--- src/rtl/npu_loop_sequencer.sv ---
// npu_loop_sequencer
// Walks one layer's six-level loop nest (k, l0, l1, l2, l3, l4; innermost
// first) and issues one index tuple per accepted beat.
// Optional build macro: NPU_SEQ_PERF_EN adds RUN-cycle and stall-cycle
// performance counters (perf_run_cycles, perf_stall_cycles).
//
// Handshake: a beat transfers on a rising edge where step_valid && step_ready.
// step_valid is high in every RUN cycle. While step_ready is low, step_valid
// and the index tuple hold. step_valid never depends combinationally on
// step_ready.
module npu_loop_sequencer #(
  parameter int W      = 8,
  parameter int CLOG2K = 3,
  parameter int CLOG2W = 3,
  parameter int CLOG2L = 6
) (
  input  logic              clk,
  input  logic              rst_n,
  input  logic              start,
  input  logic [CLOG2K-1:0] arv_KSI,
  input  logic [CLOG2W-1:0] arv_CKG,
  input  logic [CLOG2L-1:0] arv_L0,
  input  logic [CLOG2L-1:0] arv_L1,
  input  logic [CLOG2L-1:0] arv_L2,
  input  logic [CLOG2L-1:0] arv_L3,
  input  logic [CLOG2L-1:0] arv_L4,
  input  logic              step_ready,
  output logic              step_valid,
  output logic [CLOG2K-1:0] idx_k,
  output logic [CLOG2L-1:0] idx_l0,
  output logic [CLOG2L-1:0] idx_l1,
  output logic [CLOG2L-1:0] idx_l2,
  output logic [CLOG2L-1:0] idx_l3,
  output logic [CLOG2L-1:0] idx_l4,
  output logic              acc_first,
  output logic              acc_last,
  output logic [W-1:0]      row_en,
  output logic              busy,
  output logic              done,
  output logic [1:0]        fsm_state
`ifdef NPU_SEQ_PERF_EN
  ,
  output logic [31:0]       perf_run_cycles,
  output logic [31:0]       perf_stall_cycles
`endif
);

  typedef enum logic [1:0] {
    IDLE = 2'd0,
    LOAD = 2'd1,
    RUN  = 2'd2,
    DONE = 2'd3
  } state_t;

  localparam logic [CLOG2K-1:0] K_ONE = 1;
  localparam logic [CLOG2L-1:0] L_ONE = 1;

  state_t state, state_next;

  // Shadow copies of the layer bounds, captured on start.
  logic [CLOG2K-1:0] ksi_q;
  logic [CLOG2L-1:0] l0_q, l1_q, l2_q, l3_q, l4_q;
  logic [W-1:0]      row_en_q;
  logic [W-1:0]      row_therm;

  logic wrap_k, wrap_l0, wrap_l1, wrap_l2, wrap_l3, wrap_l4;
  logic carry_l0, carry_l1, carry_l2, carry_l3, carry_l4;
  logic last_beat, accept;

  assign accept    = (state == RUN) && step_ready;

  assign wrap_k    = (idx_k  == ksi_q);
  assign wrap_l0   = (idx_l0 == l0_q);
  assign wrap_l1   = (idx_l1 == l1_q);
  assign wrap_l2   = (idx_l2 == l2_q);
  assign wrap_l3   = (idx_l3 == l3_q);
  assign wrap_l4   = (idx_l4 == l4_q);

  // carry_lN: every level inside lN is at its bound, so lN advances.
  assign carry_l0  = wrap_k;
  assign carry_l1  = carry_l0 && wrap_l0;
  assign carry_l2  = carry_l1 && wrap_l1;
  assign carry_l3  = carry_l2 && wrap_l2;
  assign carry_l4  = carry_l3 && wrap_l3;
  assign last_beat = carry_l4 && wrap_l4;

  // Thermometer decode of the incoming CKG: bit i set when i <= CKG.
  always_comb begin
    row_therm = '0;
    for (int i = 0; i < W; i++) begin
      row_therm[i] = (i <= int'(arv_CKG));
    end
  end

  // State register.
  always_ff @(posedge clk) begin
    if (!rst_n) state <= IDLE;
    else        state <= state_next;
  end

  // Next-state logic.
  always_comb begin
    state_next = state;
    case (state)
      IDLE:    if (start) state_next = LOAD;
      LOAD:    state_next = RUN;
      RUN:     if (accept && last_beat) state_next = DONE;
      DONE:    state_next = IDLE;
      default: state_next = IDLE;
    endcase
  end

  // Bound capture, index clear and the counter nest.
  always_ff @(posedge clk) begin
    if (!rst_n) begin
      ksi_q    <= '0;
      l0_q     <= '0;
      l1_q     <= '0;
      l2_q     <= '0;
      l3_q     <= '0;
      l4_q     <= '0;
      row_en_q <= '0;
      idx_k    <= '0;
      idx_l0   <= '0;
      idx_l1   <= '0;
      idx_l2   <= '0;
      idx_l3   <= '0;
      idx_l4   <= '0;
    end else begin
      case (state)
        IDLE: begin
          if (start) begin
            ksi_q    <= arv_KSI;
            l0_q     <= arv_L0;
            l1_q     <= arv_L1;
            l2_q     <= arv_L2;
            l3_q     <= arv_L3;
            l4_q     <= arv_L4;
            row_en_q <= row_therm;
          end
        end
        LOAD: begin
          idx_k  <= '0;
          idx_l0 <= '0;
          idx_l1 <= '0;
          idx_l2 <= '0;
          idx_l3 <= '0;
          idx_l4 <= '0;
        end
        RUN: begin
          // The final beat leaves the indices at their bounds for DONE.
          if (accept && !last_beat) begin
            idx_k <= wrap_k ? '0 : idx_k + K_ONE;
            if (carry_l0) idx_l0 <= wrap_l0 ? '0 : idx_l0 + L_ONE;
            if (carry_l1) idx_l1 <= wrap_l1 ? '0 : idx_l1 + L_ONE;
            if (carry_l2) idx_l2 <= wrap_l2 ? '0 : idx_l2 + L_ONE;
            if (carry_l3) idx_l3 <= wrap_l3 ? '0 : idx_l3 + L_ONE;
            if (carry_l4) idx_l4 <= wrap_l4 ? '0 : idx_l4 + L_ONE;
          end
        end
        default: ;
      endcase
    end
  end

`ifdef NPU_SEQ_PERF_EN
  // Saturating RUN-cycle and stall-cycle counters, cleared in LOAD.
  always_ff @(posedge clk) begin
    if (!rst_n) begin
      perf_run_cycles   <= '0;
      perf_stall_cycles <= '0;
    end else if (state == LOAD) begin
      perf_run_cycles   <= '0;
      perf_stall_cycles <= '0;
    end else if (state == RUN) begin
      if (perf_run_cycles != 32'hFFFF_FFFF)
        perf_run_cycles <= perf_run_cycles + 32'd1;
      if (!step_ready && perf_stall_cycles != 32'hFFFF_FFFF)
        perf_stall_cycles <= perf_stall_cycles + 32'd1;
    end
  end
`endif

  // Outputs decode from registered state and indices only.
  assign step_valid = (state == RUN);
  assign busy       = (state == LOAD) || (state == RUN);
  assign done       = (state == DONE);
  assign acc_first  = step_valid && (idx_k == '0) && (idx_l0 == '0);
  assign acc_last   = step_valid && wrap_k && wrap_l0;
  assign row_en     = row_en_q;
  assign fsm_state  = state;

endmodule
--- config.mk ---
export PLATFORM = ihp-sg13g2
export DESIGN_NAME = npu_loop_sequencer
export DESIGN_NICKNAME = d
export VERILOG_FILES = /design/src/rtl/npu_loop_sequencer.sv
export SDC_FILE = /design/constraint.sdc
export NUM_CORES = 1
export LEC_CHECK = 0
export BUFFER_PORTS_ARGS = -buffer_cell sg13g2_buf_4
export CAP_MARGIN = 20
export CORE_UTILIZATION = 35
export CTS_BUF_LIST = sg13g2_buf_2 sg13g2_buf_4 sg13g2_buf_8
export DETAILED_ROUTE_END_ITERATION = 7
export PLACE_DENSITY_LB_ADDON = 0.12
export SLEW_MARGIN = 25
export SYNTH_ARGS = -nofsm -noshare
export SYNTH_HDL_FRONTEND = slang
export SYNTH_SLANG_ARGS = --single-unit
--- constraint.sdc ---
create_clock -name clk -period 1.5 [get_ports clk]
set_input_delay 0.15 -clock clk [delete_from_list [all_inputs] [get_ports clk]]
set_output_delay 0.15 -clock clk [all_outputs]
set_load 0.05 [all_outputs]
--- ihp-sg13g2_excerpts/config.mk ---
# Some lines of ihp-sg13g2/config.mk
# A value set with ?= is a default, which the design's own settings replace.
export DONT_USE_CELLS += \
sg13g2_lgcp_1 \
sg13g2_sighold \
sg13g2_slgcp_1 \
sg13g2_dfrbp_2
export IO_PLACER_V ?= Metal2
export IO_PLACER_H ?= Metal3
export MIN_ROUTING_LAYER    ?= Metal2
export MAX_ROUTING_LAYER    ?= Metal5
--- ihp-sg13g2_excerpts/tech.lef ---
# Some lines of ihp-sg13g2/lef/sg13g2_tech.lef
LAYER Metal1
  TYPE ROUTING ;
  DIRECTION HORIZONTAL ;
  PITCH 0.42 ;
  WIDTH 0.16 ;
END Metal1
LAYER Metal2
  TYPE ROUTING ;
  DIRECTION VERTICAL ;
  PITCH 0.48 ;
  WIDTH 0.20 ;
END Metal2
LAYER Metal3
  TYPE ROUTING ;
  DIRECTION HORIZONTAL ;
  PITCH 0.42 ;
  WIDTH 0.20 ;
END Metal3
LAYER Metal4
  TYPE ROUTING ;
  DIRECTION VERTICAL ;
  PITCH 0.48 ;
  WIDTH 0.20 ;
END Metal4
LAYER Metal5
  TYPE ROUTING ;
  DIRECTION HORIZONTAL ;
  PITCH 0.42 ;
  WIDTH 0.20 ;
END Metal5
# Some lines of ihp-sg13g2/lef/sg13g2_stdcell.lef
SITE CoreSite
  CLASS CORE ;
  SIZE 0.48 BY 3.78 ;
END CoreSite
--- ihp-sg13g2_excerpts/setRC.tcl ---
# Some lines of ihp-sg13g2/setRC.tcl
# kohm/um and pF/um, for estimates until the routed wires are extracted.
set_layer_rc -layer Metal2 -resistance 2.53519E-03 -capacitance 1.69121E-04
set_layer_rc -layer Metal3 -resistance 1.54329E-03 -capacitance 1.82832E-04
set_layer_rc -layer Metal4 -resistance 6.31424E-04 -capacitance 1.66454E-04
set_layer_rc -layer Metal5 -resistance 6.84051E-04 -capacitance 8.57431E-05
set_wire_rc -signal -resistance 2.07259E-03 -capacitance 1.73072E-04
set_wire_rc -clock -resistance 2.48603E-03 -capacitance 1.44812E-04
--- ihp-sg13g2_excerpts/cells.lib ---
/* An excerpt, not the whole library; the values are those that the flow read. It holds, for a
   selection of cell families, the type with the most total area after synthesis (run 1). It also
   covers part of the worst setup path after layout (run 1). Some of that path's arcs have their
   delay table, with only the index points near the path's slews and loads. Other cells, attributes
   and tables are omitted. */
/* ihp-sg13g2/lib/sg13g2_stdcell_typ_1p20V_25C.lib */
library (sg13g2_stdcell_typ_1p20V_25C) {
  delay_model : table_lookup;
  capacitive_load_unit (1,pf);
  leakage_power_unit : "1pW";
  time_unit : "1ns";
  voltage_unit : "1V";
  nom_temperature : 25;
  nom_voltage : 1.2;
  operating_conditions (sg13g2_stdcell_typ_1p20V_25C) {
    process : 1;
    temperature : 25;
    voltage : 1.2;
  }
  lu_table_template (TIMING_DELAY_7x7ds1) {
    variable_1 : input_net_transition;
    variable_2 : total_output_net_capacitance;
  }
  cell (sg13g2_a21oi_1) {
    area : 9.072;
    cell_leakage_power : 114.477;
    pin (Y) {
      direction : "output";
      function : "!((A1*A2)+B1)";
    }
    pin (A1) {
      direction : "input";
      capacitance : 0.00301392;
      rise_capacitance : 0.00298592;
      fall_capacitance : 0.00304192;
    }
    pin (A2) {
      direction : "input";
      capacitance : 0.00304949;
      rise_capacitance : 0.00309582;
      fall_capacitance : 0.00300316;
    }
    pin (B1) {
      direction : "input";
      capacitance : 0.00287829;
      rise_capacitance : 0.0029488;
      fall_capacitance : 0.00280779;
    }
  }
  cell (sg13g2_a21oi_2) {
    area : 14.5152;
    pin (Y) {
      direction : "output";
      function : "!((A1*A2)+B1)";
      timing () {
        related_pin : "A1";
        timing_sense : negative_unate;
        timing_type : combinational;
        cell_rise (TIMING_DELAY_7x7ds1) {
          index_1 ("0.0186, 0.0966");
          index_2 ("0.001, 0.0468, 0.078");
          values ( \
            "0.0426892, 0.17852, 0.269002", \
            "0.0672979, 0.210893, 0.301835" \
          );
        }
      }
    }
    pin (A1) {
      direction : "input";
      capacitance : 0.00581304;
      rise_capacitance : 0.00575811;
      fall_capacitance : 0.00586796;
    }
    pin (A2) {
      direction : "input";
      capacitance : 0.00608028;
      rise_capacitance : 0.00617136;
      fall_capacitance : 0.0059892;
    }
    pin (B1) {
      direction : "input";
      capacitance : 0.00564011;
      rise_capacitance : 0.00578165;
      fall_capacitance : 0.00549856;
    }
  }
  cell (sg13g2_and3_2) {
    area : 12.7008;
    pin (X) {
      direction : "output";
      function : "(A*B*C)";
      timing () {
        related_pin : "B";
        timing_sense : positive_unate;
        timing_type : combinational;
        cell_rise (TIMING_DELAY_7x7ds1) {
          index_1 ("0.174, 0.3294");
          index_2 ("0.001, 0.0468, 0.078");
          values ( \
            "0.179479, 0.270298, 0.315952", \
            "0.220003, 0.314374, 0.360346" \
          );
        }
      }
    }
    pin (A) {
      direction : "input";
      capacitance : 0.00255446;
      rise_capacitance : 0.00255073;
      fall_capacitance : 0.00255819;
    }
    pin (B) {
      direction : "input";
      capacitance : 0.00252396;
      rise_capacitance : 0.00257083;
      fall_capacitance : 0.00247709;
    }
    pin (C) {
      direction : "input";
      capacitance : 0.00252784;
      rise_capacitance : 0.00258596;
      fall_capacitance : 0.00246972;
    }
  }
  cell (sg13g2_dfrbpq_1) {
    area : 48.9888;
    cell_leakage_power : 510.516;
    pin (Q) {
      direction : "output";
      function : "IQ";
    }
    pin (CLK) {
      direction : "input";
      capacitance : 0.00276968;
      rise_capacitance : 0.00296935;
      fall_capacitance : 0.00253673;
    }
    pin (D) {
      direction : "input";
      capacitance : 0.00141962;
      rise_capacitance : 0.00140953;
      fall_capacitance : 0.00142972;
    }
    pin (RESET_B) {
      direction : "input";
      capacitance : 0.00508666;
      rise_capacitance : 0.00509659;
      fall_capacitance : 0.00507838;
    }
    ff (IQ,IQN) {
      clear : "RESET_B'";
      clocked_on : "CLK";
      next_state : "D";
    }
  }
  cell (sg13g2_dfrbpq_2) {
    area : 50.8032;
    pin (Q) {
      direction : "output";
      function : "IQ";
      timing () {
        related_pin : "CLK";
        timing_sense : non_unate;
        timing_type : rising_edge;
        cell_fall (TIMING_DELAY_7x7ds1) {
          index_1 ("0.0186, 0.0966");
          index_2 ("0.001, 0.0468");
          values ( \
            "0.166796, 0.229169", \
            "0.204373, 0.266674" \
          );
        }
      }
    }
    pin (CLK) {
      direction : "input";
      capacitance : 0.00277906;
      rise_capacitance : 0.00297907;
      fall_capacitance : 0.00254571;
    }
    pin (D) {
      direction : "input";
      capacitance : 0.00142328;
      rise_capacitance : 0.00141333;
      fall_capacitance : 0.00143324;
    }
    pin (RESET_B) {
      direction : "input";
      capacitance : 0.00513072;
      rise_capacitance : 0.00514108;
      fall_capacitance : 0.00512209;
    }
    ff (IQ,IQN) {
      clear : "RESET_B'";
      clocked_on : "CLK";
      next_state : "D";
    }
  }
  cell (sg13g2_nand2_1) {
    area : 7.2576;
    cell_leakage_power : 81.2456;
    pin (Y) {
      direction : "output";
      function : "!(A*B)";
    }
    pin (A) {
      direction : "input";
      capacitance : 0.00288593;
      rise_capacitance : 0.00292764;
      fall_capacitance : 0.00284422;
    }
    pin (B) {
      direction : "input";
      capacitance : 0.00297812;
      rise_capacitance : 0.00309603;
      fall_capacitance : 0.0028602;
    }
  }
  cell (sg13g2_nor4_2) {
    area : 21.7728;
    pin (Y) {
      direction : "output";
      function : "!(A+B+C+D)";
      timing () {
        related_pin : "A";
        timing_sense : negative_unate;
        timing_type : combinational;
        cell_rise (TIMING_DELAY_7x7ds1) {
          index_1 ("0.0186, 0.0966");
          index_2 ("0.001, 0.0468, 0.078");
          values ( \
            "0.111204, 0.386114, 0.570494", \
            "0.13666, 0.41212, 0.597162" \
          );
        }
      }
    }
    pin (A) {
      direction : "input";
      capacitance : 0.00575888;
      rise_capacitance : 0.00569235;
      fall_capacitance : 0.0058254;
    }
    pin (B) {
      direction : "input";
      capacitance : 0.00571716;
      rise_capacitance : 0.00569981;
      fall_capacitance : 0.0057345;
    }
    pin (C) {
      direction : "input";
      capacitance : 0.00567206;
      rise_capacitance : 0.00570015;
      fall_capacitance : 0.00564397;
    }
    pin (D) {
      direction : "input";
      capacitance : 0.00553397;
      rise_capacitance : 0.00571868;
      fall_capacitance : 0.00534926;
    }
  }
  cell (sg13g2_o21ai_1) {
    area : 9.072;
    cell_leakage_power : 126.64;
    pin (Y) {
      direction : "output";
      function : "!((A1+A2)*B1)";
    }
    pin (A1) {
      direction : "input";
      capacitance : 0.00337155;
      rise_capacitance : 0.00346418;
      fall_capacitance : 0.00327892;
    }
    pin (A2) {
      direction : "input";
      capacitance : 0.0033406;
      rise_capacitance : 0.00352754;
      fall_capacitance : 0.00315366;
    }
    pin (B1) {
      direction : "input";
      capacitance : 0.00320963;
      rise_capacitance : 0.00329962;
      fall_capacitance : 0.00311964;
    }
  }
  cell (sg13g2_xor2_1) {
    area : 14.5152;
    cell_leakage_power : 184.817;
    pin (X) {
      direction : "output";
      function : "(A^B)";
    }
    pin (A) {
      direction : "input";
      capacitance : 0.00574527;
      rise_capacitance : 0.00581365;
      fall_capacitance : 0.00567688;
    }
    pin (B) {
      direction : "input";
      capacitance : 0.00513561;
      rise_capacitance : 0.00521677;
      fall_capacitance : 0.00505445;
    }
  }
}
Word-level counts from Yosys, hierarchy flattened

Cells that the tools add are included.

Add/subtract/negate cells: 6
Magnitude comparators: 7
Equality and inequality tests: 17
Mux-type cells: 26
Reduce and logical (&&, ||, !) cells: 26

Operator list:

| kind                                                                   | number |
|---|---|
| 6-bit two-way mux                                                      | 15 |
| 6-bit one-hot mux with 2 select lines                                  | 5 |
| 6-bit by 1-bit adder with 6-bit output (second input constant)         | 5 |
| 6-bit equality test                                                    | 5 |
| 3-bit AND reduction                                                    | 5 |
| 2-bit by 1-bit != test with 1-bit output (second input constant)       | 7 |
| 3-bit <= comparator (first input constant)                             | 4 |
| 1-bit logical AND                                                      | 12 |
| 2-bit one-hot mux with 4 select lines                                  | 1 |
| 2-bit by 3-bit <= comparator with 1-bit output (first input constant)  | 2 |
| 6-bit logical NOT                                                      | 1 |
| 3-bit two-way mux                                                      | 2 |
| 3-bit one-hot mux with 2 select lines                                  | 1 |
| 2-bit AND reduction                                                    | 3 |
| 2-bit equality test (second input constant)                            | 2 |
| 2-bit two-way mux                                                      | 2 |
| 3-bit by 1-bit adder with 3-bit output (second input constant)         | 1 |
| 3-bit equality test                                                    | 1 |
| 1-bit by 3-bit <= comparator with 1-bit output (first input constant)  | 1 |
| 3-bit logical NOT                                                      | 1 |
| 2-bit by 1-bit equality test with 1-bit output (second input constant) | 1 |
| 2-bit logical NOT                                                      | 1 |
| 2-bit != test (second input constant)                                  | 1 |
| 2-bit nonzero test                                                     | 1 |
| 2 further kinds                                                        | 2 |

Bits in registers: 76
Input bits: 40
Output and inout bits: 48
Word-level logic and storage cells: 96

Logic depth before layout (Yosys ltp)

Gate-level depths: netlist (run 1).

Word-level depth: 10
Mapped depth: 11
Gate-level depth less buffers: 8

Worst setup path after synthesis (run 1)

Ideal clock, no wire load.

Path type: flip-flop to flip-flop
Start: reg idx_l2[0]
End: reg idx_k[0]
Setup time: 0.138 ns
Arrival time: 1.559 ns
Data required time: 1.362 ns
Slack: -0.197 ns
Cell stages (with the launch flop): 10
Path buffers: 2
Clock period less this slack: 1.697 ns
Cell sequence: dfrbpq_1 buf_4 xor2_1 nor4_2 and4_1 nand4_1 a21oi_2 buf_8 nand2_2 a221oi_1

Word-level cells in the longest chain between the ends: 8

RTL lines:

| element                                            | line | source |
|---|---|---|
| start: declaration                                 | 32   | `output logic [CLOG2L-1:0] idx_l2,` |
| start signal: assignment                           | 156  | `if (carry_l2) idx_l2 <= wrap_l2 ? '0 : idx_l2 + L_ONE;` |
| 6-bit equality test                                | 75   | `assign wrap_l2 = (idx_l2 == l2_q);` |
| 1-bit logical AND                                  | 83   | `assign carry_l3 = carry_l2 && wrap_l2;` |
| 1-bit logical AND                                  | 84   | `assign carry_l4 = carry_l3 && wrap_l3;` |
| 1-bit logical AND                                  | 85   | `assign last_beat = carry_l4 && wrap_l4;` |
| 1-bit logical NOT                                  | 152  | `if (accept && !last_beat) begin` |
| 1-bit logical AND                                  | 152  |  |
| 2-bit by 1-bit != test with 1-bit output (no line) | --   |  |
| 2-bit AND reduction (no line)                      | --   |  |
| end signal: assignment                             | 153  | `idx_k <= wrap_k ? '0 : idx_k + K_ONE;` |
| end: declaration                                   | 29   | `output logic [CLOG2K-1:0] idx_k,` |

No other way between the ends.
A chain may end at the register's enable or synchronous reset.

Worst setup path in the final report (run 1)

Start: reg l0_q[2]
End: reg idx_l3[0]

Word-level cells in the longest chain between the ends: 10
Elaborated cells between the ends (all ways): 11
Classes of those cells: 3 x eq/ne; 8 x reduce/logical

RTL lines:

| element                                            | line | source |
|---|---|---|
| start: declaration                                 | 62   | `logic [CLOG2L-1:0] l0_q, l1_q, l2_q, l3_q, l4_q;` |
| start signal: assignment                           | 134  | `l0_q <= arv_L0;` |
| 6-bit equality test *                              | 73   | `assign wrap_l0 = (idx_l0 == l0_q);` |
| 1-bit logical AND *                                | 81   | `assign carry_l1 = carry_l0 && wrap_l0;` |
| 1-bit logical AND *                                | 82   | `assign carry_l2 = carry_l1 && wrap_l1;` |
| 1-bit logical AND *                                | 83   |  |
| 1-bit logical AND                                  | 84   |  |
| 1-bit logical AND                                  | 85   |  |
| 1-bit logical NOT                                  | 152  |  |
| 1-bit logical AND                                  | 152  |  |
| 2-bit by 1-bit != test with 1-bit output (no line) | --   |  |
| 3-bit AND reduction (no line) *                    | --   |  |
| end signal: assignment                             | 157  | `if (carry_l3) idx_l3 <= wrap_l3 ? '0 : idx_l3 + L_ONE;` |
| end: declaration                                   | 33   | `output logic [CLOG2L-1:0] idx_l3,` |

Every way passes the cells marked *; elsewhere a longest branch is shown, timed or not.

Cells and area after synthesis (run 1), for the excerpt's cell types

Instances and area:

| library cell     | number | area of all instances (µm²) |
|---|---|---|
| dfrbpq_1         | 76     | 3723.1 |
| nand2_1          | 104    | 754.8 |
| a21oi_1          | 68     | 616.9 |
| xor2_1           | 27     | 391.9 |
| o21ai_1          | 32     | 290.3 |
| nor4_2           | 4      | 87.1 |
| and3_2           | 3      | 38.1 |
| a21oi_2          | 2      | 29.0 |
| other types (26) | 186    | 1841.6 |
| total            | 502    | 7772.9 |

Slew, load and delay along the final worst setup path (run 1)

Extracted parasitics: loads include the wires, and delays are computed at the effective capacitance, not at the whole load.

Path type: flip-flop to flip-flop
Clock arrival at the launching flip-flop: 0.2262 ns

Arcs:

| library cell | pins   | edges      | wire delay to the input (ns) | input transition (ns) | output load (pF) | cell delay (ns) |
|---|---|---|---|---|---|---|
| dfrbpq_2     | CLK->Q | rise->fall | 0.0000                       | 0.0293                | 0.0173           | 0.1940 |
| xor2_1       | B->X   | fall->fall | 0.0004                       | 0.0393                | 0.0071           | 0.1059 |
| nor4_2       | A->Y   | fall->rise | 0.0001                       | 0.0635                | 0.0160           | 0.2159 |
| and3_2       | B->X   | rise->rise | 0.0003                       | 0.1891                | 0.0090           | 0.1992 |
| nand4_1      | C->Y   | rise->fall | 0.0001                       | 0.0472                | 0.0036           | 0.1094 |
| buf_2        | A->X   | fall->fall | 0.0000                       | 0.0841                | 0.0189           | 0.1158 |
| a21oi_2      | A1->Y  | fall->rise | 0.0003                       | 0.0422                | 0.0314           | 0.1414 |
| buf_8        | A->X   | rise->rise | 0.0007                       | 0.1574                | 0.0445           | 0.1303 |
| nand2b_1     | A_N->Y | rise->rise | 0.0007                       | 0.0399                | 0.0076           | 0.0804 |
| mux2_1       | S->X   | rise->fall | 0.0001                       | 0.0582                | 0.0017           | 0.1576 |

Arrival time: 1.6788 ns
Data required time: 1.6126 ns
Slack: -0.0662 ns

==> metrics.txt, run 1 <==
# TYPE chip_impl_metric gauge
chip_impl_metric{name="cts_num_sinks",unit=""} 76
chip_impl_metric{name="timing.clock.skew",unit="ns"} 0.00441
chip_impl_info{name="rsz0062_at_grt",value="true"} 1
chip_impl_info{name="cp-startpoint",value="l0_q[2]"} 1
chip_impl_metric{name="seq_total_area_yosys",unit="%"} 47.9
chip_impl_metric{name="routedWlPerCell",unit="um"} 22.9
chip_impl_metric{name="cp.arrival",unit="ns"} 1.68
chip_impl_info{name="tritoncts_clock_tree",value="done"} 1
chip_impl_info{name="critical_path.reg2reg.endpoint",value="idx_l3[0]"} 1
chip_impl_info{name="hold_class",value="input port to flop"} 1
chip_impl_metric{name="die-height",unit="um"} 184
chip_impl_metric{name="final_antenna_net_count",unit=""} 0
chip_impl_metric{name="detailedPlacementHpwl",unit="um"} 13600
chip_impl_metric{name="synth_cell_types",unit=""} 34
chip_impl_metric{name="final-instance-count-excl-fill",unit=""} 752
chip_impl_metric{name="critical_path_peak_fanout",unit=""} 8
chip_impl_metric{name="reg2reg_depth",unit=""} 9
chip_impl_info{name="type_of_the_worst_setup_path",value="flop to flop"} 1
chip_impl_metric{name="clk_transition_reported_paths",unit="ns"} 0.03
chip_impl_metric{name="diodes",unit=""} 0
chip_impl_info{name="most_frequent_standard_cell_in_the_layout_excluding_fill_and_tap_cells",value="nand2_1"} 1
chip_impl_metric{name="finalCoreUtilization",unit="%"} 49.4
chip_impl_metric{name="synthesis.area_per_instance",unit="um2"} 15.5
chip_impl_metric{name="whs",unit="ns"} 0.0880
chip_impl_metric{name="setup.reg_to_reg.worst_slack",unit="ns"} -0.07
chip_impl_metric{name="min_delay_path_depth",unit=""} 3
chip_impl_metric{name="proportion_of_netlist_area_held_by_the_largest_area_contributor",unit="%"} 47.9
chip_impl_metric{name="placed_cell_area",unit="um2"} 9980
chip_impl_metric{name="peak_supply_drop",unit="V"} 0.0126
chip_impl_metric{name="place.port_buffers",unit=""} 87
chip_impl_metric{name="final-hold-violation-count",unit=""} 0
chip_impl_metric{name="area_delta_synth_final",unit="%"} 38.8
chip_impl_info{name="ys_top_cells_by_area",value="dfrbpq_1 (48%), nand2_1 (9.7%), a21oi_1 (7.9%), xor2_1 (5.0%), o21ai_1 (3.7%)"} 1
chip_impl_metric{name="min_period",unit="ns"} 1.57
chip_impl_metric{name="first_global_vias",unit=""} 4186
chip_impl_metric{name="first_pass_grt_wire_length",unit="um"} 27000
chip_impl_info{name="min-delay-start",value="arv_L3[5]"} 1
chip_impl_info{name="outcome",value="finished, violations left"} 1
chip_impl_info{name="clock_root_buffer",value="buf_8"} 1
chip_impl_info{name="critical_path.startpoint_type",value="flop"} 1
chip_impl_metric{name="totalWireLength",unit="um"} 17200
chip_impl_metric{name="io_pins",unit=""} 88
chip_impl_metric{name="drt_drc_violations_left",unit=""} 0
chip_impl_metric{name="yosysWarningCount",unit=""} 1
chip_impl_metric{name="worstSkewPairLatency",unit="ns"} 0.23
chip_impl_metric{name="place.detailed.instances",unit=""} 714
chip_impl_metric{name="number_of_cells_produced_by_synthesis",unit=""} 502
chip_impl_info{name="worst_r2r_startpoint",value="l0_q[2]"} 1
chip_impl_metric{name="fmax",unit="GHz"} 0.638
chip_impl_metric{name="num-nets-final",unit=""} 780
chip_impl_metric{name="critical_path_required",unit="ns"} 1.61
chip_impl_metric{name="floorplan.tapcells",unit=""} 0
chip_impl_metric{name="final_cell_area",unit="um2"} 10800
chip_impl_metric{name="maxCapViolations",unit=""} 0
chip_impl_metric{name="largest_net_degree_at_the_start_of_global_routing",unit=""} 17
chip_impl_metric{name="place_congestion",unit=""} 0.491
chip_impl_metric{name="finalSetupViolations",unit=""} 14
chip_impl_info{name="crit_path_end_kind",value="flop"} 1
chip_impl_metric{name="mappedNetlistArea",unit="um2"} 7770
chip_impl_metric{name="fp.coreArea",unit="um2"} 21900
chip_impl_metric{name="design_power_total",unit="mW"} 5.05
chip_impl_metric{name="initial_core_util",unit="%"} 35.5
chip_impl_metric{name="cts_max_path_buffers",unit=""} 2
chip_impl_info{name="synth_top_area_cell",value="dfrbpq_1"} 1
chip_impl_metric{name="post-route-worst-setup-slack",unit="ns"} -0.0662
chip_impl_metric{name="grt_usage",unit="%"} 7.01
chip_impl_metric{name="placement_rows",unit=""} 39
chip_impl_metric{name="first_pass_iters",unit=""} 4
chip_impl_metric{name="via_total_after_detailed_routing",unit=""} 3947
chip_impl_metric{name="antenna_found_initial",unit=""} 0
chip_impl_metric{name="power.density_cell_area",unit="nW/um2"} 468
chip_impl_info{name="layout_common_cells",value="nand2_1 (102), buf_4 (87), tiehi (76), buf_1 (75), a21oi_1 (63)"} 1
chip_impl_metric{name="synth-seq-cells",unit=""} 76
chip_impl_metric{name="gr-total-overflow",unit=""} 0
chip_impl_metric{name="number_of_max_fanout_violations_in_the_final_report",unit=""} 1
chip_impl_metric{name="cts_buffers",unit=""} 17
chip_impl_metric{name="die-area",unit="um2"} 33900
chip_impl_metric{name="drt_iter0_drc",unit=""} 198
chip_impl_metric{name="post-route-period-util",unit="%"} 104
chip_impl_info{name="failed_checks",value="max-fanout violations, negative setup slack"} 1
chip_impl_info{name="hold_path_endpoint",value="l3_q[5]"} 1
chip_impl_metric{name="maxSlewHeadroom",unit="%"} 87.8
chip_impl_metric{name="power.static_leakage",unit="nW"} 746
chip_impl_metric{name="worst-slew-pin-transition",unit="ns"} 0.307
chip_impl_metric{name="cts-htree-levels",unit=""} 4
chip_impl_metric{name="hold_buf_count_cts",unit=""} 0
chip_impl_metric{name="final_layout_size_suffix_gt1_share",unit="%"} 23.4
chip_impl_metric{name="die_width",unit="um"} 184
chip_impl_metric{name="post_dr_vias_cell",unit=""} 5.25
chip_impl_metric{name="slew_violations",unit=""} 0
## Yosys cell counts
cell type  number
a21o_1          1
o21ai_1        32
nor2b_1         4
nor3_1          6
and4_1          4
buf_1          26
nor2_1         28
and3_2          3
buf_4           2
nand3_1        15
xor2_1         27
nand4_1         8
dfrbpq_1       76
mux2_1          2
tiehi           1
inv_1          15
nand2_1       104
or3_1           1
xnor2_1         8
and2_1          9
buf_2           7
and3_1          1
nand2_2         1
nor4_2          4
nand3b_1        5
a21oi_1        68
nor4_1          5
nand2b_1       10
a221oi_1        2
a21oi_2         2
buf_8           4
or4_1          17
inv_2           1
or2_1           3
## area by class of cell
class                   instances  area, um2
fillers                      1333      11100
flip-flops and latches         76       3750
multi-input cells             370       3650
repair buffers                183       2230
tie cells                      76        552
clock buffers                  27        492
inverters                      16       92.5
clock inverters                 4       21.8
## state kept, by name, summed over array words and instances, names as in the netlist
| name | cells |
|---|---|
| idx_l1 | 6 |
| l0_q | 6 |
| l4_q | 6 |
| l1_q | 6 |
| idx_l4 | 6 |
| idx_l3 | 6 |
| l3_q | 6 |
| idx_l0 | 6 |
| row_en | 8 |
| idx_k | 3 |
| l2_q | 6 |
| fsm_state | 2 |
| idx_l2 | 6 |
| ksi_q | 3 |
## through the flow
stage	setup slack (ns)	setup TNS (ns)
final	-0.0662	-0.461
after global routing	-0.168	-2.87
after CTS	-0.0311	-0.225
after detailed placement	-0.0819	-1.02
after global placement	-0.0782	-0.898
after floorplan	-0.102	-1.71
## logic make-up after synthesis
kind of cell | after synthesis | synth area share [%]
AOI/OAI and AO/OA | 105 | 12.6
other | 1 | 0.0934
buffers and inverters | 55 | 5.98
muxes | 2 | 0.467
and+or+nand+nor | 228 | 26.4
DFF | 76 | 47.9
xor gates and xnor gates | 35 | 6.54
## per-layer routing
| metal | vias to the layer above | wire length [um] | global-route usage (%) |
|---|---|---|---|
| Metal1 | 2175 | - | - |
| Metal2 | 1749 | 9600 | 17.3 |
| Metal3 | 23 | 7580 | 11.4 |
| Metal4 | 0 | 57 | 0 |
| Metal5 | - | 0 | 0 |
## worst max path at each step
stage	end	slack, ns	cells after the start
2_1_floorplan	idx_k[0]	-0.10	9
3_3_place_gp	idx_l3[0]	-0.08	8
3_5_place_dp	idx_l2[1]	-0.08	9
4_1_cts	idx_l3[0]	-0.03	9
5_1_grt	idx_l3[2]	-0.17	10
6_report	idx_l3[0]	-0.07	9
## critical path, stage by stage (launching register included)
cell,delay (ns)
dfrbpq_2,0.19
xor2_1,0.11
nor4_2,0.22
and3_2,0.20
nand4_1,0.11
buf_2,0.12
a21oi_2,0.14
buf_8,0.13
nand2b_1,0.08
mux2_1,0.16
## power breakdown
group	internal, mW	switching (mW)
clock	0.959	0.581
sequential	2.85	0.0331
combinational	0.283	0.343
total	4.09	0.958
## timing repair
item / 4_1_cts / 5_1_grt
setup buffers: 5 / 3
gates resized for setup: 10 / 24
endpoints found under the setup margin: 25 / 35
pin swaps: 10 / 35
(Power assumes the default switching activity.)
==> run 2, diff against run 1 <==
--- a/config.mk
+++ b/config.mk
@@ -11,6 +11,7 @@
 export CTS_BUF_LIST = sg13g2_buf_2 sg13g2_buf_4 sg13g2_buf_8
 export DETAILED_ROUTE_END_ITERATION = 7
 export PLACE_DENSITY_LB_ADDON = 0.12
+export RECOVER_POWER = 25
 export SLEW_MARGIN = 25
 export SYNTH_ARGS = -nofsm -noshare
 export SYNTH_HDL_FRONTEND = slang
==> constraint.sdc (replaced) <==
create_clock -name clk -period 1.7 [get_ports clk]
set_input_delay 0.17 -clock clk [delete_from_list [all_inputs] [get_ports clk]]
set_output_delay 0.17 -clock clk [all_outputs]
set_load 0.05 [all_outputs]
==> run 2 against run 1 <==
Critical endpoint is now idx_l4[5]. Non-clock buffer count decreased by 24. Clock-buffer cell count decreased by 10. The run ends with max-fanout violations unresolved. First-iteration DRC count decreased by 34%. Sequential share of layout area rose by 2.5 points. Via count fell by 3.2%. Hold slack gained 0.016 ns. Maximum frequency shrank 0.47%. Die area stayed put. Global-route usage shrank 0.073 points.
==> metrics.txt, run 2 (synthesis results as in run 1) <==
# TYPE chip_impl_metric gauge
chip_impl_info{name="hold_class",value="input port to flop"} 1
chip_impl_metric{name="clk_transition_reported_paths",unit="ns"} 0.03
chip_impl_metric{name="critical_path_peak_fanout",unit=""} 6
chip_impl_metric{name="cts-htree-levels",unit=""} 4
chip_impl_metric{name="final-hold-violation-count",unit=""} 0
chip_impl_metric{name="drt_iter0_drc",unit=""} 130
chip_impl_info{name="critical_path.startpoint_type",value="flop"} 1
chip_impl_metric{name="die-area",unit="um2"} 33900
chip_impl_metric{name="place.port_buffers",unit=""} 87
chip_impl_metric{name="worst-slew-pin-transition",unit="ns"} 0.290
chip_impl_metric{name="intPower",unit="mW"} 3.42
chip_impl_metric{name="hold_buf_count_cts",unit=""} 0
chip_impl_metric{name="min_period",unit="ns"} 1.57
chip_impl_metric{name="initial_core_util",unit="%"} 35.5
chip_impl_metric{name="maxSlewHeadroom",unit="%"} 88.4
chip_impl_metric{name="peak_supply_drop",unit="V"} 0.0114
chip_impl_metric{name="final_antenna_net_count",unit=""} 0
chip_impl_metric{name="number_of_max_fanout_violations_in_the_final_report",unit=""} 1
chip_impl_metric{name="placement_rows",unit=""} 39
chip_impl_info{name="layout_common_cells",value="nand2_1 (104), buf_1 (94), dfrbpq_1 (76), tiehi (76), a21oi_1 (68)"} 1
chip_impl_info{name="worst_r2r_startpoint",value="idx_l2[4]"} 1
chip_impl_metric{name="post_dr_vias_cell",unit=""} 5.32
chip_impl_metric{name="critical_path_required",unit="ns"} 1.81
chip_impl_metric{name="timing.clock.skew",unit="ns"} 0.00403
chip_impl_metric{name="area_delta_synth_final",unit="%"} 28.4
chip_impl_metric{name="io_pins",unit=""} 88
chip_impl_metric{name="largest_net_degree_at_the_start_of_global_routing",unit=""} 17
chip_impl_metric{name="cts_num_sinks",unit=""} 76
chip_impl_metric{name="detailedPlacementHpwl",unit="um"} 13400
chip_impl_info{name="worst_path_max_delay_cell",value="and4_1"} 1
chip_impl_metric{name="power.share.switching",unit="%"} 19.0
chip_impl_metric{name="num-nets-final",unit=""} 756
chip_impl_metric{name="metal4RoutedLength",unit="um"} 108
chip_impl_metric{name="diodes",unit=""} 0
chip_impl_metric{name="post-route-period-util",unit="%"} 92.6
chip_impl_info{name="topRoutingLayerUsed",value="Metal4"} 1
chip_impl_metric{name="antenna_found_initial",unit=""} 0
chip_impl_metric{name="timing.setup.tns",unit="ns"} 0
chip_impl_metric{name="die_width",unit="um"} 184
chip_impl_metric{name="gr-total-overflow",unit=""} 0
chip_impl_metric{name="final_layout_size_suffix_gt1_share",unit="%"} 13.0
chip_impl_info{name="type_of_the_worst_setup_path",value="flop to flop"} 1
chip_impl_metric{name="floorplan.tapcells",unit=""} 0
chip_impl_metric{name="crit_path_max_incr_delay",unit="ns"} 0.23
chip_impl_metric{name="routedWlPerCell",unit="um"} 23.2
chip_impl_metric{name="die-height",unit="um"} 184
chip_impl_metric{name="wl_metal3",unit="um"} 7370
chip_impl_metric{name="via_total_after_detailed_routing",unit=""} 3822
chip_impl_info{name="most_frequent_standard_cell_in_the_layout_excluding_fill_and_tap_cells",value="nand2_1"} 1
chip_impl_metric{name="power.density_cell_area",unit="nW/um2"} 423
chip_impl_metric{name="grt_usage",unit="%"} 6.94
chip_impl_metric{name="design_power_total",unit="mW"} 4.23
chip_impl_metric{name="totalWireLength",unit="um"} 16600
chip_impl_info{name="min-delay-start",value="arv_L0[5]"} 1
chip_impl_metric{name="clockPowerShare",unit="%"} 29.0
chip_impl_metric{name="cts_max_path_buffers",unit=""} 2
chip_impl_metric{name="fp.coreArea",unit="um2"} 21900
chip_impl_info{name="tritoncts_clock_tree",value="done"} 1
chip_impl_metric{name="worstSkewPairLatency",unit="ns"} 0.23
chip_impl_metric{name="power_frac_comb",unit="%"} 11.1
chip_impl_info{name="outcome",value="finished, violations left"} 1
chip_impl_metric{name="cts_buffers",unit=""} 17
chip_impl_metric{name="drt-metal2-wl",unit="um"} 9160
chip_impl_info{name="failed_checks",value="max-fanout violations"} 1
chip_impl_info{name="cp-startpoint",value="idx_l2[4]"} 1
chip_impl_metric{name="p_seq_share",unit="%"} 60.0
chip_impl_metric{name="maxCapViolations",unit=""} 0
chip_impl_metric{name="first_pass_iters",unit=""} 4
chip_impl_metric{name="first_pass_grt_wire_length",unit="um"} 26400
chip_impl_metric{name="first_global_vias",unit=""} 4056
chip_impl_metric{name="slew_violations",unit=""} 0
chip_impl_metric{name="drt_drc_violations_left",unit=""} 0
chip_impl_metric{name="cp.arrival",unit="ns"} 1.69
chip_impl_info{name="worstPathCellList",value="xor2_1 -> nor4_2 -> and4_1 -> buf_1 -> nand4_1 -> and2_1 -> a221oi_1 -> nor2_1"} 1
chip_impl_info{name="crit_path_end_kind",value="flop"} 1
chip_impl_metric{name="largest_reg_flops",unit=""} 8
chip_impl_metric{name="fmax",unit="GHz"} 0.636
chip_impl_metric{name="finalSetupViolations",unit=""} 0
chip_impl_metric{name="power.static_leakage",unit="nW"} 777
chip_impl_metric{name="power.switching",unit="uW"} 801
chip_impl_metric{name="place_congestion",unit=""} 0.497
chip_impl_info{name="clock_root_buffer",value="buf_8"} 1
chip_impl_info{name="rsz0062_at_grt",value="false"} 1
[run 2: routing by layer]
metal   up-vias  GRT usage, %
Metal2     1676          17.6
Metal1     2112             -
Metal3       34          10.9
Metal4        0             0
Metal5        -             0
[run 2: timing repair]
item	CTS	global route
gates resized for setup	0	2
setup endpoints to repair	0	16
setup buffers	0	1
[run 2: cell type report]
type	count	area (um2)
clock buffers	17	401
clock inverters	4	21.8
fillers	1400	11900
inverters	16	88.9
multi-input cells	370	3580
flip-flops and latches	76	3720
tie cells	76	552
repair buffers	159	1620
[run 2: path summary, 6_finish.rpt]
kind | end | slack [ns] | cells past startpoint
worst min-delay path | l0_q[5] | 0.10 | 3
worst max register to register | idx_l4[5] | 0.13 | 8
worst max-delay path | idx_l4[5] | 0.13 | 8
worst min register to register | row_en[4] | 0.30 | 2
[run 2: critical path: cells and delay by family (launching register included)]
kind            cells  cell delay, ns
compound gates      1            0.19
xor+xnor            1            0.12
buf+inv             1            0.11
flops               1            0.21
simple gates        5            0.83
[run 2: power groups by stage]
stage / registers (mW) / clock network (mW) / logic (mW)
floorplan: 2.59 / 0 / 0.265
detailed placement: 2.56 / 0 / 0.476
global route: 2.54 / 1.33 / 0.522
global placement: 2.56 / 0 / 0.471
CTS: 2.53 / 1.25 / 0.477
finish: 2.53 / 1.23 / 0.467
[run 2: through the flow]
stage	std cells	area [um2]	hold slack (ns)	utilization [%]	setup slack [ns]
CTS	717	10200	0.0910	46.6	0.0162
detailed placement	696	9760	0.299	44.6	0.0240
global placement	696	9760	0.292	44.6	0.0741
global route	718	9980	0.0876	45.6	0.0116
floorplan	577	8320	0.276	-	0.00331
finish	718	9980	0.104	45.6	0.126
==> run 3, diff against run 2 <==
--- a/config.mk
+++ b/config.mk
@@ -12,6 +12,7 @@
 export DETAILED_ROUTE_END_ITERATION = 7
 export PLACE_DENSITY_LB_ADDON = 0.12
 export RECOVER_POWER = 25
+export SETUP_SLACK_MARGIN = 0.15
 export SLEW_MARGIN = 25
 export SYNTH_ARGS = -nofsm -noshare
 export SYNTH_HDL_FRONTEND = slang
==> run 3 against run 2 <==
The run still ends with max-fanout violations unresolved. Maximum frequency decreased by 2.4%. Non-clock buffer count grew 23. Routed wire length increased by 4.7%. Worst setup slack lost 0.038 ns. Largest cell class unchanged. Highest routed layer unchanged.
==> metrics.txt, run 3 (synthesis results as in run 1) <==
# TYPE chip_impl_metric gauge
chip_impl_metric{name="largest_net_degree_at_the_start_of_global_routing",unit=""} 17
chip_impl_metric{name="die_width",unit="um"} 184
chip_impl_metric{name="place_congestion",unit=""} 0.502
chip_impl_info{name="most_frequent_standard_cell_in_the_layout_excluding_fill_and_tap_cells",value="buf_1"} 1
chip_impl_metric{name="maxCapViolations",unit=""} 0
chip_impl_metric{name="final_layout_size_suffix_gt1_share",unit="%"} 19.8
chip_impl_metric{name="power.share.switching",unit="%"} 18.9
chip_impl_metric{name="post-route-worst-setup-slack",unit="ns"} 0.0885
chip_impl_metric{name="worst_slack_after_detailed_placement",unit="ns"} 0.0150
chip_impl_metric{name="place.port_buffers",unit=""} 87
chip_impl_info{name="worst_path_max_delay_cell",value="and4_1"} 1
chip_impl_metric{name="min_period",unit="ns"} 1.61
chip_impl_metric{name="initial_core_util",unit="%"} 35.5
chip_impl_metric{name="power.density_cell_area",unit="nW/um2"} 422
chip_impl_metric{name="first_global_vias",unit=""} 4070
chip_impl_metric{name="cts_max_path_buffers",unit=""} 2
chip_impl_metric{name="largest_reg_flops",unit=""} 8
chip_impl_metric{name="grt_usage",unit="%"} 7.14
chip_impl_metric{name="cts-htree-levels",unit=""} 4
chip_impl_info{name="rsz0062_at_grt",value="true"} 1
chip_impl_info{name="path_delay_family",value="simple AND/OR/NAND/NOR gates"} 1
chip_impl_info{name="layout_common_cells",value="buf_1 (101), nand2_1 (99), tiehi (76), a21oi_1 (66)"} 1
chip_impl_metric{name="first_pass_grt_wire_length",unit="um"} 27300
chip_impl_info{name="crit_path_end_kind",value="flop"} 1
chip_impl_metric{name="path_buf_inv",unit=""} 2
chip_impl_metric{name="diodes",unit=""} 0
chip_impl_metric{name="cp.arrival",unit="ns"} 1.72
chip_impl_metric{name="drt_drc_violations_left",unit=""} 0
chip_impl_info{name="worstPathCellList",value="xor2_1 -> nor4_2 -> and4_1 -> nand4_1 -> buf_2 -> a21oi_2 -> buf_8 -> nand2b_1 -> mux2_1"} 1
chip_impl_metric{name="critical_path_required",unit="ns"} 1.81
chip_impl_metric{name="totalWireLength",unit="um"} 17400
chip_impl_metric{name="final_antenna_net_count",unit=""} 0
chip_impl_metric{name="post_dr_vias_cell",unit=""} 5.31
chip_impl_info{name="type_of_the_worst_setup_path",value="flop to flop"} 1
chip_impl_metric{name="worstSkewPairLatency",unit="ns"} 0.23
chip_impl_metric{name="power_frac_comb",unit="%"} 11.8
chip_impl_metric{name="via_total_after_detailed_routing",unit=""} 3990
chip_impl_metric{name="metal4RoutedLength",unit="um"} 533
chip_impl_metric{name="die-height",unit="um"} 184
chip_impl_metric{name="drt_iter0_drc",unit=""} 307
chip_impl_metric{name="place.detailed.instances",unit=""} 689
chip_impl_info{name="outcome",value="finished, violations left"} 1
chip_impl_metric{name="clk_transition_reported_paths",unit="ns"} 0.03
chip_impl_metric{name="p_seq_share",unit="%"} 57.3
chip_impl_info{name="critical_path.startpoint_type",value="flop"} 1
chip_impl_metric{name="hold_buf_count_cts",unit=""} 0
chip_impl_metric{name="fp.coreArea",unit="um2"} 21900
chip_impl_metric{name="number_of_max_fanout_violations_in_the_final_report",unit=""} 1
chip_impl_metric{name="antenna_found_initial",unit=""} 0
chip_impl_metric{name="power.static_leakage",unit="nW"} 759
chip_impl_metric{name="critical_path_peak_fanout",unit=""} 4
chip_impl_metric{name="wl_metal3",unit="um"} 7350
chip_impl_metric{name="detailedPlacementHpwl",unit="um"} 13600
chip_impl_metric{name="intPower",unit="mW"} 3.59
chip_impl_metric{name="slew_violations",unit=""} 0
chip_impl_metric{name="maxSlewHeadroom",unit="%"} 89.5
chip_impl_metric{name="routedWlPerCell",unit="um"} 23.2
chip_impl_metric{name="power.switching",unit="uW"} 837
chip_impl_metric{name="num-nets-final",unit=""} 779
chip_impl_metric{name="floorplan.tapcells",unit=""} 0
chip_impl_metric{name="io_pins",unit=""} 88
chip_impl_metric{name="cts_num_sinks",unit=""} 76
chip_impl_info{name="tritoncts_clock_tree",value="done"} 1
chip_impl_metric{name="die-area",unit="um2"} 33900
chip_impl_metric{name="post-route-period-util",unit="%"} 94.8
chip_impl_metric{name="fmax",unit="GHz"} 0.621
chip_impl_metric{name="final-instance-count-excl-fill",unit=""} 752
chip_impl_metric{name="area_delta_synth_final",unit="%"} 34.9
chip_impl_metric{name="finalSetupViolations",unit=""} 0
chip_impl_info{name="failed_checks",value="max-fanout violations"} 1
chip_impl_metric{name="worst-slew-pin-transition",unit="ns"} 0.262
chip_impl_metric{name="cts_buffers",unit=""} 17
chip_impl_metric{name="drt-metal2-wl",unit="um"} 9540
chip_impl_metric{name="final-hold-violation-count",unit=""} 0
chip_impl_info{name="clock_root_buffer",value="buf_8"} 1
chip_impl_metric{name="peak_supply_drop",unit="V"} 0.0173
chip_impl_info{name="hold_class",value="input port to flop"} 1
chip_impl_metric{name="timing.clock.skew",unit="ns"} 0.00432
chip_impl_metric{name="placement_rows",unit=""} 39
chip_impl_metric{name="first_pass_iters",unit=""} 4
chip_impl_metric{name="crit_path_max_incr_delay",unit="ns"} 0.23
chip_impl_metric{name="clockPowerShare",unit="%"} 30.8
chip_impl_metric{name="gr-total-overflow",unit=""} 0
-- run 3: changes by cell type in the layout (fill, tap and decap cells not counted), sizes merged --
cell and delta:
buf +34
-- run 3: layout make-up --
type                       count  area (um2)
timing repair buffer         182        1930
multi-input combinational    370        3640
inverter                      16        94.3
clock buffer                  28         501
fill                        1358       11400
tie                           76         552
clock inverter                 4        21.8
sequential                    76        3750
-- run 3: metrics by stage --
stage	hold WS, ns	utilization [%]	setup TNS [ns]	area, um2	total power [mW]
after floorplan	0.276	-	0	8370	2.86
after global placement	0.295	44.6	0	9750	3.03
after detailed placement	0.297	44.6	0	9750	3.03
after CTS	0.0886	48.1	0	10500	4.45
after global routing	0.0888	47.9	-0.118	10500	4.61
final	0.110	47.9	0	10500	4.43
-- run 3: tightest hold or removal path, cell delays in order --
cell and delay (ns):
buf_4 0.06, nand2_1 0.03, a21oi_1 0.05
-- run 3: worst paths after layout --
check	startpoint	to	slack (ns)	cells past startpoint
hold / removal	arv_L0[4]	l0_q[4]	0.11	3
hold reg to reg	row_en[4]	row_en[4]	0.30	2
setup / recovery	idx_l3[4]	idx_l3[0]	0.09	9
setup reg to reg	idx_l3[4]	idx_l3[0]	0.09	9
-- run 3: what timing repair did --
action,CTS,global route
setup buffers,20,11
endpoints found under the setup margin,28,34
gates resized for setup,15,18
pin swaps,8,27
-- run 3: per-layer routing --
layer / vias up / GRT usage, % / part of all wire [%]
Metal5: - / 0 / 0
Metal4: 0 / 0.252 / 3.1
Metal3: 77 / 10.9 / 42
Metal2: 1735 / 18.2 / 55
Metal1: 2178 / - / -
-- run 3: power groups by stage --
stage                     Clock (mW)  Sequential, mW  Combinational [mW]
after detailed placement           0            2.56               0.470
after floorplan                    0            2.59               0.268
after global routing            1.49            2.54               0.580
after global placement             0            2.56               0.465
after CTS                       1.40            2.54               0.510
final                           1.37            2.54               0.525
